### src/rtl/id_ex_reg.sv
// ID/EX pipeline register: single-entry stage buffer with valid/ready toward EX,
// load-use bubble insertion and flush. Define PERF_COUNTERS_EN to add event counters.
module id_ex_reg #(
  parameter int XLEN = 32
) (
  input  logic            clk,
  input  logic            rst_n,
  input  logic            id_valid,
  output logic            id_ready,
  input  logic [XLEN-1:0] id_pc,
  input  logic [XLEN-1:0] id_rs1_data,
  input  logic [XLEN-1:0] id_rs2_data,
  input  logic [XLEN-1:0] id_imm,
  input  logic [4:0]      id_rs1,
  input  logic [4:0]      id_rs2,
  input  logic [4:0]      id_rd,
  input  logic            id_rs1_used,
  input  logic            id_rs2_used,
  input  logic [3:0]      id_alu_control,
  input  logic [1:0]      id_mem_to_reg,
  input  logic            id_reg_write,
  input  logic            id_operand_a,
  input  logic            id_operand_b,
  input  logic            id_load,
  input  logic            id_store,
  input  logic            id_branch,
  input  logic            id_jal,
  input  logic            id_jalr,
  input  logic [2:0]      id_fun3,
  input  logic            flush,
  input  logic            ex_ready,
`ifdef PERF_COUNTERS_EN
  output logic [31:0]     bubble_cnt,
  output logic [31:0]     flush_cnt,
  output logic [31:0]     stall_cnt,
`endif
  output logic            ex_valid,
  output logic [XLEN-1:0] ex_pc,
  output logic [XLEN-1:0] ex_rs1_data,
  output logic [XLEN-1:0] ex_rs2_data,
  output logic [XLEN-1:0] ex_imm,
  output logic [4:0]      ex_rs1,
  output logic [4:0]      ex_rs2,
  output logic [4:0]      ex_rd,
  output logic [3:0]      ex_alu_control,
  output logic [1:0]      ex_mem_to_reg,
  output logic            ex_reg_write,
  output logic            ex_operand_a,
  output logic            ex_operand_b,
  output logic            ex_load,
  output logic            ex_store,
  output logic            ex_branch,
  output logic            ex_jal,
  output logic            ex_jalr,
  output logic [2:0]      ex_fun3
);

  typedef struct packed {
    logic [XLEN-1:0] pc;
    logic [XLEN-1:0] rs1_data;
    logic [XLEN-1:0] rs2_data;
    logic [XLEN-1:0] imm;
    logic [4:0]      rs1;
    logic [4:0]      rs2;
    logic [4:0]      rd;
    logic [3:0]      alu_control;
    logic [1:0]      mem_to_reg;
    logic            reg_write;
    logic            operand_a;
    logic            operand_b;
    logic            load;
    logic            store;
    logic            branch;
    logic            jal;
    logic            jalr;
    logic [2:0]      fun3;
  } payload_t;

  payload_t r_ex;
  payload_t w_id;
  logic     r_valid;
  logic     w_adv;
  logic     w_hz;

  assign w_id = '{
    pc: id_pc, rs1_data: id_rs1_data, rs2_data: id_rs2_data, imm: id_imm,
    rs1: id_rs1, rs2: id_rs2, rd: id_rd, alu_control: id_alu_control,
    mem_to_reg: id_mem_to_reg, reg_write: id_reg_write, operand_a: id_operand_a,
    operand_b: id_operand_b, load: id_load, store: id_store, branch: id_branch,
    jal: id_jal, jalr: id_jalr, fun3: id_fun3
  };

  assign w_adv = ~r_valid | ex_ready;

  // A load into x0 never produces a value worth waiting for.
  assign w_hz = id_valid & r_valid & r_ex.load & (r_ex.rd != 5'd0) &
                ((id_rs1_used & (id_rs1 == r_ex.rd)) |
                 (id_rs2_used & (id_rs2 == r_ex.rd)));

  assign id_ready = rst_n & (flush | (w_adv & ~w_hz));

  // NOTE: the payload is cleared on reset, flush and bubble (not just ex_valid)
  // so an invalid entry stays inert even if EX ignores ex_valid.
  always_ff @(posedge clk) begin
    if (!rst_n) begin
      r_valid <= 1'b0;
      r_ex    <= '0;
    end else if (flush || (w_adv && w_hz)) begin
      r_valid <= 1'b0;
      r_ex    <= '0;
    end else if (w_adv) begin
      r_valid <= id_valid;
      r_ex    <= id_valid ? w_id : '0;
    end
  end

`ifdef PERF_COUNTERS_EN
  logic [31:0] r_bubble_cnt;
  logic [31:0] r_flush_cnt;
  logic [31:0] r_stall_cnt;

  always_ff @(posedge clk) begin
    if (!rst_n) begin
      r_bubble_cnt <= '0;
      r_flush_cnt  <= '0;
      r_stall_cnt  <= '0;
    end else begin
      if (!flush && w_adv && w_hz)          r_bubble_cnt <= r_bubble_cnt + 32'd1;
      if (flush && r_valid)                 r_flush_cnt  <= r_flush_cnt + 32'd1;
      if (r_valid && !ex_ready && !flush)   r_stall_cnt  <= r_stall_cnt + 32'd1;
    end
  end

  assign bubble_cnt = r_bubble_cnt;
  assign flush_cnt  = r_flush_cnt;
  assign stall_cnt  = r_stall_cnt;
`endif

  assign ex_valid       = r_valid;
  assign ex_pc          = r_ex.pc;
  assign ex_rs1_data    = r_ex.rs1_data;
  assign ex_rs2_data    = r_ex.rs2_data;
  assign ex_imm         = r_ex.imm;
  assign ex_rs1         = r_ex.rs1;
  assign ex_rs2         = r_ex.rs2;
  assign ex_rd          = r_ex.rd;
  assign ex_alu_control = r_ex.alu_control;
  assign ex_mem_to_reg  = r_ex.mem_to_reg;
  assign ex_reg_write   = r_ex.reg_write;
  assign ex_operand_a   = r_ex.operand_a;
  assign ex_operand_b   = r_ex.operand_b;
  assign ex_load        = r_ex.load;
  assign ex_store       = r_ex.store;
  assign ex_branch      = r_ex.branch;
  assign ex_jal         = r_ex.jal;
  assign ex_jalr        = r_ex.jalr;
  assign ex_fun3        = r_ex.fun3;

endmodule

### config.mk
export PLATFORM = asap7
export DESIGN_NAME = id_ex_reg
export DESIGN_NICKNAME = d
export VERILOG_FILES = /design/src/rtl/id_ex_reg.sv
export SDC_FILE = /design/constraint.sdc
export NUM_CORES = 1
export LEC_CHECK = 0
export ABC_AREA = 1
export ABC_CLOCK_PERIOD_IN_PS = 170
export BUFFER_PORTS_ARGS = -buffer_cell BUFx2_ASAP7_75t_R
export CAP_MARGIN = 25
export CORE_ASPECT_RATIO = 1.25
export CORE_UTILIZATION = 25
export CORNER = BC
export DETAILED_ROUTE_END_ITERATION = 8
export PLACE_DENSITY = 0.55
export SYNTH_ARGS = -nofsm -noshare
export SYNTH_HDL_FRONTEND = slang
export SYNTH_SLANG_ARGS = --single-unit
### constraint.sdc
# times in ps, capacitances in fF
create_clock -name clk -period 170 [get_ports clk]
set_input_delay 25.5 -clock clk [delete_from_list [all_inputs] [get_ports clk]]
set_output_delay 25.5 -clock clk [all_outputs]
set_load 3 [all_outputs]
# [Yosys cells after proc, flatten, opt, wreduce, memory -nomap -nowiden]
# Index checks and enable logic that the tools add are counted.
# Widths: inputs -> output; s select.
[op_classes] eq_ne=2 mux=1 bitwise=14 n_reduce_logical=4
[op_table] cell="$mux 160" count=1
[op_table] cell="$eq 5x5->1" count=2
[op_table] cell="$and 1x1->1" count=8
[op_table] cell="$reduce_bool 5->1" count=1
[op_table] cell="$not 1->1" count=3
[op_table] cell="$or 1x1->1" count=3
[op_table] cell="$reduce_or 2->1" count=1
[op_table] cell="$logic_and 1x1->1" count=1
[op_table] cell="$logic_or 1x1->1" count=1
[totals] ff_bits=161 input_bits=167 elab_cells=40

# [Depth between registers and ports, before layout]
# Gate-level depths: netlist of run 1.
[depth] ltp_word=8 depth_mapped=9 ltp_nobuf=6

# [Worst setup path after synthesis of run 1]
# Ideal clock, no wire load.
[synth_timing] kind="register to register" from="register r_ex, in the netlist ex_rd[4]" to="register r_ex, in the netlist ex_imm[13]" setup_ps=15.3 arrival_ps=178.7 slack_ps=-24.0 path_stages_with_launch=10 period_less_slack_ps=194.0 path_cell_list="DFFHQNx1 -> XOR2x2 -> NAND2x1 -> NOR3x1 -> OAI21x1 -> OAI21x1 -> BUFx6f -> BUFx12f -> BUFx12f -> NOR2x2"
[synth_between] elab_chain_cells=7 word_cells_on_any_way=11 classes_between="eq/ne: 2; bitwise: 5; reduce/logical: 4"
[synth_rtl] item="start: declaration" line="79" rtl="payload_t r_ex;"
[synth_rtl] item="start signal: assignment" line="113" rtl="r_ex <= id_valid ? w_id : '0;"
[synth_rtl] item="$eq 5x5->1 (on tied branches)" line="97, 98"
[synth_rtl] item="$and 1x1->1 (on tied branches)" line="97, 98"
[synth_rtl] item="$or 1x1->1" line="97" rtl="((id_rs1_used & (id_rs1 == r_ex.rd)) |"
[synth_rtl] item="$and 1x1->1 *" line="96" rtl="assign w_hz = id_valid & r_valid & r_ex.load & (r_ex.rd != 5'd0) &"
[synth_rtl] item="$logic_and 1x1->1 *" line="108" rtl="end else if (flush || (w_adv && w_hz)) begin"
[synth_rtl] item="$logic_or 1x1->1 *" line="108"
[synth_rtl] item="$reduce_or 2->1 (no line) *"
# Every way passes the cells marked *; elsewhere a longest branch is shown, timed or not.
# A chain may end at the register's enable or synchronous reset.

# [Worst setup path in the final report of run 1]
[layout_timing] from="register r_ex, in the netlist ex_rd[0]" to="output id_ready"
[layout_between] elab_chain_cells=8 word_cells_on_any_way=12 classes_between="eq/ne: 2; bitwise: 9; reduce/logical: 1"
[layout_rtl] item="$eq 5x5->1 (on tied branches)" line="97, 98"
[layout_rtl] item="$and 1x1->1 (on tied branches)" line="97, 98"
[layout_rtl] item="$or 1x1->1" line="97"
[layout_rtl] item="$and 1x1->1 *" line="96"
[layout_rtl] item="$not 1->1 *" line="100" rtl="assign id_ready = rst_n & (flush | (w_adv & ~w_hz));"
[layout_rtl] item="$and 1x1->1 *" line="100"
[layout_rtl] item="$or 1x1->1 *" line="100"
[layout_rtl] item="$and 1x1->1 *" line="100"
[layout_rtl] item="end: declaration" line="9" rtl="output logic id_ready,"
# Marked as above.

==> results of run 1 <==
==> tightest hold or removal path: stages <==
cell and delay [ps]:
BUFx2 11, BUFx2 12, BUFx2 12, AOI22x1 8
NOR2x2 8
==> layout by cell type (no fill, tap or decap), drive strengths merged <==
cell,n
AOI21,2
NAND2,7
OAI21,2
AOI22,160
INV,174
CKINVDC,1
OR3,1
BUF,815
DFFHQN,161
XOR2,10
AND4,1
NOR2,165
NOR3,2
==> repair_timing <==
item	in CTS	in global routing
endpoints found under the setup margin	169	169
gates cloned	11	0
setup buffers	10	6
gates resized for setup	164	18
pin swaps	5	0
hold buffers	264	96
endpoints found under the hold margin	161	60
==> metrics by stage <==
step	setup TNS, ps	worst slack, ps
final	-5365	-78.1
after global routing	-6535	-87.0
after CTS	-4975	-76.2
after detailed placement	-3647	-28.1
after global placement	-3379	-26.3
after floorplan	-2230	-20.4
==> layer usage <==
metal | vias up | part of all wire, % | global-route usage [%]
M1 | 3827 | - | -
M2 | 4806 | 37 | 14.2
M3 | 550 | 46 | 13.2
M4 | 125 | 13 | 4.49
M5 | 0 | 4.1 | 2.33
M6 | 0 | 0 | 0
M7 | - | 0 | 0
==> area by class of cell <==
class	instances	area (µm²)
flip-flops and latches	161	46.9
clock inverters	10	1.22
multi-input cells	350	50.4
repair buffers	793	67.8
clock buffers	22	6.88
fillers	1822	237
inverters	165	7.38
well taps	170	4.96
==> cell families after synthesis <==
family	synth area share, %
AO/OA/AOI/OAI	22.4
XOR/XNOR	1.51
buffers and inverters	12.4
flip-flops	44.2
AND/OR/NAND/NOR	19.6
==> worst min path at each step <==
stage	to	from	depth (start not counted)	slack (ps)
after floorplan	ex_alu_control[0]$_SDFFE_PP0P_	id_alu_control[0]	2	28
after global placement	ex_pc[14]$_SDFFE_PP0P_	id_pc[14]	3	41
after detailed placement	ex_pc[11]$_SDFFE_PP0P_	id_pc[11]	3	42
after CTS	ex_rs2_data[16]$_SDFFE_PP0P_	id_rs2_data[16]	3	-22
after global routing	ex_rs2_data[22]$_SDFFE_PP0P_	id_rs2_data[22]	5	0.07
final	ex_rs1_data[10]$_SDFFE_PP0P_	id_rs1_data[10]	5	1
==> power by group through the flow <==
stage | logic [mW] | registers, mW | clock network (mW)
after floorplan | 0.370 | 1.53 | 0
after global placement | 0.589 | 1.53 | 0
after detailed placement | 0.589 | 1.53 | 0
after CTS | 0.833 | 1.49 | 1.94
after global routing | 0.912 | 1.49 | 1.99
final | 0.878 | 1.49 | 1.92
==> results_dict.tcl, run 1 <==
set metrics [dict create \
    status "complete, but fails checks" \
    violations "negative setup slack" \
    initial_core_util_pct 25.2 \
    die_y_um 25.1 \
    cp.arrival_ps 223 \
    required_ps 145 \
    clkLatencyLatePin_ps 68 \
    min_path_type "in2reg" \
    drv_slew 0 \
    power_frac_seq_pct 34.8 \
    dp_cells 1260 \
    drv_cap 0 \
    rsz0062_at_grt "yes" \
    post_dp_cell_area_um2 139 \
    grt-ovfl-total 0 \
    worst_path_largest_cell_delay_ps 48 \
    route.detailed.drc 0 \
    grt_usage_pct 6.95 \
    netlist_area_um2 106 \
    ys_top_cells_by_count "165 x INVx1, 161 x DFFHQNx1, 160 x AOI22x1" \
    path_depth 8 \
    synth_top_cell_by_area "DFFHQNx1" \
    drt-m2-wl_um 1090 \
    postRouteAntennaNets 0 \
    numCtsBuffers 17 \
    p_clk_share_pct 44.7 \
    viasPerCell 5.57 \
    place.gp.congestion 0.552 \
    dr_wl_m3_um 1370 \
    synth_ff_type "DFFHQNx1" \
    p_leak_nw 119 \
    swShare_pct 26.5 \
    min_period_over_period_pct 146 \
    setup_viol 167 \
    yosys_warnings 1 \
    async_flop_share_pct 0 \
    route.m4.wl_um 385 \
    timing.rr.start "ex_rd[0]$_SDFFE_PP0P_" \
    cp_top_family "flip-flops" \
    min_period_ps 248 \
    cts.clk_slew.worst_paths_ps 13 \
    finalHoldViolations 0 \
    avgSynthCellArea_um2 0.146 \
    grt_pass1_wl_um 4450 \
    relSlewSlack_pct 81.4 \
    synth_most_common_cell "INVx1" \
    fin_util_pct 43.9 \
    r2r_cells 9 \
    htreeDepth 4 \
    die_w_um 20.4 \
    seq_area_frac_synth_pct 44.2 \
    ys_types 16 \
    routedWlPerCell_um 1.78 \
    dp_hpwl_um 2120 \
    worst-path-max-fanout 4 \
    power.density_nw_per_um2 23100 \
    yosysTopAreaCellShare_pct 44.2 \
    setup_ws_ps -78.1 \
    wl_um 2970 \
    drive_gt1_share_pct 66.8 \
    hold-worst-slack_ps 1.49 \
    synth-seq-cells 161 \
    power_frac_comb_pct 20.5 \
    vdd_ir_drop_max_mv 11.1 \
    first_pass_iters 4 \
    rows 85 \
    cts_sinks 161 \
    final_cells 1671 \
    drt-initial-drc-count 134 \
    coreArea_um2 423 \
    skew_ps 14.4 \
    fmax_ghz 4.03 \
    n_antenna_cell 0 \
    cts.path.max_buffers 2 \
    synthCells 729 \
    design_area_um2 186 \
    nets 1655 \
    path_class "reg2out" \
    tightest_slew_ps 59.6 \
    via_count 9308 \
    synthToLayoutAreaGrowth_pct 74.6 \
    yosys-top-cells-area "DFFHQNx1 44%, AOI22x1 22%, NOR2x2 12%" \
    slowest_stage "DFFHQNx1" \
    io_pins 329 \
    reg2reg_to "ex_rs2_data[3]$_SDFFE_PP0P_" \
    syn-num-nets 896 \
    numPortBuffers 328 \
    die_area_um2 512 \
    worst-path-buf-inv 2 \
    critPathLaunchType "flop" \
    setup.worst_path.end "id_ready" \
    intPower_mw 3.15 \
    r2r_slack_ps -42 \
    end_kind "primary output" \
    total_power_mw 4.29 \
    grt_max_degree 19 \
    power_switching_mw 1.13 \
    worstSetupStartpoint "ex_rd[0]$_SDFFE_PP0P_" \
    grt_pass1_vias 8876 \
    cts_tree "done" \
    crit_chain "XOR2x2 > NAND2x1 > NOR3x1 > OAI21x1 > BUFx3 > NAND2x1 > AOI21x1 > BUFx3" \
    cts-root-buf "BUFx8" \
]
(Power assumes the default switching activity.)
==> run 2, diff against run 1 <==
- ABC_AREA: 1 -> unset
==> run 2 against run 1 <==
The flow still finishes with violations (negative setup slack). Combinational power decreased by 34%. Die area is 5.6% higher. Non-clock buffer count fell by 342. First-iteration DRC count grew 84%. Flip-flop and latch count stayed put. Largest cell class is now multi-input combinational cells. Largest power group unchanged. Highest routed layer unchanged.
==> results_dict.tcl, run 2 <==
set metrics [dict create \
    syn-num-nets 1102 \
    die_y_um 25.7 \
    cts_tree "done" \
    r2r_cells 10 \
    cts_sinks 161 \
    finalHoldViolations 0 \
    ctsHoldBuffers 0 \
    yosys_warnings 1 \
    yosysTopAreaCellShare_pct 41.6 \
    routedWlPerCell_um 2.48 \
    power.density_nw_per_um2 24400 \
    die_w_um 21.0 \
    worst-path-max-fanout 3 \
    relSlewSlack_pct 67.6 \
    rsz0062_at_grt "yes" \
    cts-root-buf "BUFx8" \
    grt_usage_pct 8.10 \
    min_period_over_period_pct 145 \
    place.gp.congestion 0.550 \
    synth_most_common_cell "INVx1" \
    wl_um 3680 \
    avgSynthCellArea_um2 0.121 \
    die_area_um2 541 \
    end_kind "primary output" \
    n_antenna_cell 0 \
    setup_viol 163 \
    power_frac_seq_pct 37.8 \
    seq_area_frac_synth_pct 41.6 \
    synthCells 935 \
    skew_ps 4.22 \
    fmax_ghz 4.05 \
    synth-seq-cells 161 \
    ys_top_cells_by_count "163 x INVx1, 161 x DFFHQNx1, 160 x AND3x1, 160 x AO21x1, 160 x OA211x2" \
    vdd_ir_drop_max_mv 10.8 \
    min_period_ps 247 \
    dp_cells 1395 \
    viasPerCell 6.79 \
    p_leak_nw 131 \
    power_switching_mw 0.910 \
    nets 1468 \
    critPathLaunchType "flop" \
    status "complete, but fails checks" \
    violations "negative setup slack" \
    cp.arrival_ps 222 \
    yosys-top-cells-area "DFFHQNx1 42%, OA211x2 17%, AND3x1 12%" \
    grt_max_degree 60 \
    numCtsBuffers 17 \
    synthToLayoutAreaGrowth_pct 43.8 \
    drt-initial-drc-count 247 \
    netlist_area_um2 113 \
    htreeDepth 4 \
    min_path_type "in2reg" \
    crit_chain "BUFx3 > AND5x1 > OR4x1 > BUFx3 > OR2x2 > OA21x2 > BUFx6f" \
    synth_top_cell_by_area "DFFHQNx1" \
    dp_hpwl_um 2430 \
    layout_commonest_cell "BUFx2" \
    swShare_pct 23.0 \
    detailedPlace.worstSlack_ps -30.3 \
    power_frac_comb_pct 14.6 \
    intPower_mw 3.04 \
    tightest_slew_ps 104 \
    p_clk_share_pct 47.6 \
    grt-ovfl-total 0 \
    timing.rr.start "ex_rd[4]$_SDFFE_PP0P_" \
    drv_cap 0 \
    drv_slew 0 \
    cp_common_cell "BUFx3" \
    worstSetupStartpoint "ex_rd[4]$_SDFFE_PP0P_" \
    cts.clk_slew.worst_paths_ps 13 \
    async_flop_share_pct 0 \
    numPortBuffers 328 \
    via_count 10097 \
    hold_start "id_rs1_data[17]" \
    fillers 2133 \
    ys_types 19 \
    initial_core_util_pct 25.3 \
    setup_ws_ps -77.0 \
    io_pins 329 \
    hold_depth 4 \
    slowest_stage "DFFHQNx1" \
    path_class "reg2out" \
    synth_ff_type "DFFHQNx1" \
    first_pass_iters 4 \
    grt_pass1_wl_um 5410 \
    cts.path.max_buffers 2 \
    rows 87 \
    coreArea_um2 445 \
    clkLatencyLatePin_ps 60 \
    route.detailed.drc 0 \
    postRouteAntennaNets 0 \
    required_ps 145 \
    layout_common_cells "326 x BUFx2, 161 x DFFHQNx1, 160 x AND3x1, 160 x AO21x1, 160 x OA211x2" \
    worst_path_largest_cell_delay_ps 40 \
    drive_gt1_share_pct 50.9 \
    grt_pass1_vias 9439 \
    final_cells 1486 \
]
## run 2: path summary, 6_finish.rpt
kind	end	slack, ps
max	id_ready	-77
min	ex_rs1_data[17]$_SDFFE_PP0P_	7
max reg2reg	ex_rs2_data[25]$_SDFFE_PP0P_	-53
min reg2reg	ex_rs2_data[12]$_SDFFE_PP0P_	67
## run 2: stage by stage
stage	hold WS [ps]	instance area, µm²	utilization, %	TNS, ps	power, mW
finish	6.90	162	36.4	-6501	3.95
global route	4.48	162	36.4	-7837	4.04
CTS	2.78	161	36.1	-5703	3.98
detailed placement	66.3	141	31.6	-3911	2.07
global placement	66.5	141	31.6	-3582	2.08
floorplan	59.3	114	-	-2007	1.89
## run 2: layout make-up
cell class | instances | area, µm² | share of cell area, %
Clock buffer | 26 | 7.26 | 4.48
Clock inverter | 4 | 0.394 | 0.243
Inverter | 163 | 7.28 | 4.49
Multi-Input combinational cell | 507 | 50.3 | 31.0
Sequential cell | 161 | 46.9 | 28.9
Tap cell | 174 | 5.07 | 3.13
Timing Repair Buffer | 451 | 45.0 | 27.7
## run 2: power by group through the flow
| stage | combinational [mW] | clock [mW] | sequential (mW) |
|---|---|---|---|
| after floorplan | 0.360 | 0 | 1.53 |
| after global placement | 0.542 | 0 | 1.53 |
| after detailed placement | 0.540 | 0 | 1.53 |
| after CTS | 0.578 | 1.91 | 1.49 |
| after global routing | 0.602 | 1.95 | 1.49 |
| final | 0.577 | 1.88 | 1.49 |
## run 2: what timing repair did
action | 4_1_cts | 5_1_grt
pin swaps | 25 | 6
cloned | 34 | 2
setup endpoints to repair | 167 | 168
gates resized for setup | 150 | 15
setup buffers | 23 | 8
## run 2: critical path: cells and delay by family, from the launching register on
family | cells | cell delay, ps
AO/OA/AOI/OAI | 1 | 18
flip-flops | 1 | 40
AND/OR/NAND/NOR | 3 | 58
buffers and inverters | 3 | 44
## run 2: metal layers
layer | up-vias | routed length, µm | track usage [%]
M1 | 3934 | - | -
M2 | 5341 | 1440 | 17.8
M3 | 674 | 1660 | 15.2
M4 | 148 | 424 | 3.83
M5 | 0 | 160 | 3.01
M6 | 0 | 0 | 0
M7 | - | 0 | 0
## run 2: logic make-up (layout without fill, tap and decap cells)
group           count (synthesis)  in the layout  synth area share [%]
flops                         161            161                  41.6
compound gates                325            325                  29.4
buf+inv                       268            644                  14.2
simple gates                  171            172                  13.3
xor+xnor                       10             10                  1.42
==> run 3, diff against run 2 <==
- CTS_BUF_LIST: unset -> BUFx16f_ASAP7_75t_R
- TNS_END_PERCENT: unset -> 10
==> run 3 against run 2 <==
The run still ends with negative setup slack unresolved. Count of clock-buffer cells in the layout fell by 8. Maximum frequency rose by 5.3%. Via count fell by 2.9%. Global-route usage fell by 0.74 points.
==> results_dict.tcl, run 3 (synthesis gave the netlist of run 2 again) <==
set metrics [dict create \
    status "complete, but fails checks" \
    violations "negative setup slack" \
    coreArea_um2 445 \
    p_leak_nw 102 \
    power_frac_seq_pct 40.5 \
    power_switching_mw 0.908 \
    setup_tns_ps -5168 \
    final_cells 1425 \
    power_frac_comb_pct 14.7 \
    grt_pass1_vias 9129 \
    postRouteAntennaNets 0 \
    tightest_slew_ps 116 \
    cts_sinks 161 \
    grt_usage_pct 7.36 \
    grt-ovfl-total 0 \
    layout_commonest_cell "BUFx2" \
    fmax_ghz 4.26 \
    dp_cells 1382 \
    swShare_pct 24.6 \
    power.density_nw_per_um2 24900 \
    min_period_over_period_pct 138 \
    route.detailed.drc 0 \
    die_w_um 21.0 \
    drv_cap 0 \
    initial_core_util_pct 25.3 \
    rows 87 \
    drt-initial-drc-count 267 \
    clkLatencyLatePin_ps 48 \
    grt_pass1_wl_um 5010 \
    wl_um 3370 \
    required_ps 145 \
    cts-root-buf "BUFx16f" \
    min_period_ps 235 \
    first_pass_iters 4 \
    vdd_ir_drop_max_mv 10.4 \
    hold_depth 4 \
    end_kind "primary output" \
    detailedPlace.worstSlack_ps -27.9 \
    cts.path.max_buffers 2 \
    drv_slew 0 \
    critPathLaunchType "flop" \
    ctsHoldBuffers 0 \
    setup_viol 162 \
    die_area_um2 541 \
    finalHoldViolations 0 \
    worst-path-max-fanout 3 \
    viasPerCell 6.88 \
    drive_gt1_share_pct 48.0 \
    p_clk_share_pct 44.8 \
    path_class "reg2out" \
    place.gp.congestion 0.547 \
    numPortBuffers 328 \
    nets 1405 \
    layout_common_cells "323 x BUFx2, 166 x INVx1" \
    cts_tree "done" \
    cp.arrival_ps 209 \
    relSlewSlack_pct 63.6 \
    via_count 9803 \
    r2r_cells 10 \
    min_path_type "in2reg" \
    setup_ws_ps -64.7 \
    io_pins 329 \
    numCtsBuffers 17 \
    routedWlPerCell_um 2.36 \
    fin_util_pct 33.2 \
    grt_max_degree 58 \
    synthToLayoutAreaGrowth_pct 31.1 \
    skew_ps 3.89 \
    cts.clk_slew.worst_paths_ps 11 \
    n_antenna_cell 0 \
    hold-worst-slack_ps 18.9 \
    dp_hpwl_um 2360 \
    rsz0062_at_grt "yes" \
    die_y_um 25.7 \
    intPower_mw 2.78 \
    htreeDepth 4 \
]
==> run 3: cell types whose count changed in the layout (fill, tap and decap cells not counted), moves of 2 or more <==
cell,before,now
BUFx12f,37,7
INVx2,1,4
BUFx24,3,0
BUFx16f,16,18
BUFx3,28,34
BUFx6f,64,24
BUFx2,326,323
INVx1,158,166
==> run 3: timing repair <==
action / CTS / global route
cloned: 2 / 2
setup endpoints to repair: 162 / 163
pin swaps: 2 / 4
setup buffers: 4 / 4
resized for setup: 23 / 10
==> run 3: per-layer routing <==
layer	up-vias	wire (µm)	global-route usage, %
M1	3809	-	-
M2	5193	1370	17.1
M3	651	1450	13.0
M4	150	385	3.42
M5	0	158	2.93
M6	0	0	0
M7	-	0	0
==> run 3: worst paths after layout <==
path | startpoint | slack (ps) | to
worst min register to register | ex_rs1_data[26]$_SDFFE_PP0P_ | 67 | ex_rs1_data[26]$_SDFFE_PP0P_
worst min-delay path | id_rs1_data[14] | 19 | ex_rs1_data[14]$_SDFFE_PP0P_
worst max-delay path | ex_rd[0]$_SDFFE_PP0P_ | -65 | id_ready
worst max register to register | ex_rd[0]$_SDFFE_PP0P_ | -51 | ex_pc[9]$_SDFFE_PP0P_
==> run 3: metrics by stage <==
stage	power, mW	instance area (µm²)
after floorplan	1.89	114
after global placement	2.06	139
after detailed placement	2.06	139
after CTS	3.71	147
after global routing	3.78	148
final	3.69	148
==> run 3: critical path, stage by stage, from the launching register on <==
cell and delay (ps):
DFFHQNx1 41, BUFx3 16, XOR2x2 22, AND4x1 24
AOI22x1 11, BUFx6f 15, OA21x2 17, BUFx6f 13
==> run 3: layout make-up <==
class / count / area, µm²
fill: 2190 / 297
multi-input combinational: 506 / 50.1
sequential: 161 / 47.0
timing repair buffer: 389 / 32.0
inverter: 163 / 7.17
clock buffer: 18 / 5.77
tap: 174 / 5.07
clock inverter: 14 / 0.889
==> run 3: power groups by stage <==
stage	combinational, mW	clock [mW]	sequential, mW
floorplan	0.359	0	1.53
global placement	0.531	0	1.53
detailed placement	0.529	0	1.53
CTS	0.539	1.68	1.50
global route	0.565	1.72	1.49
finish	0.541	1.65	1.49
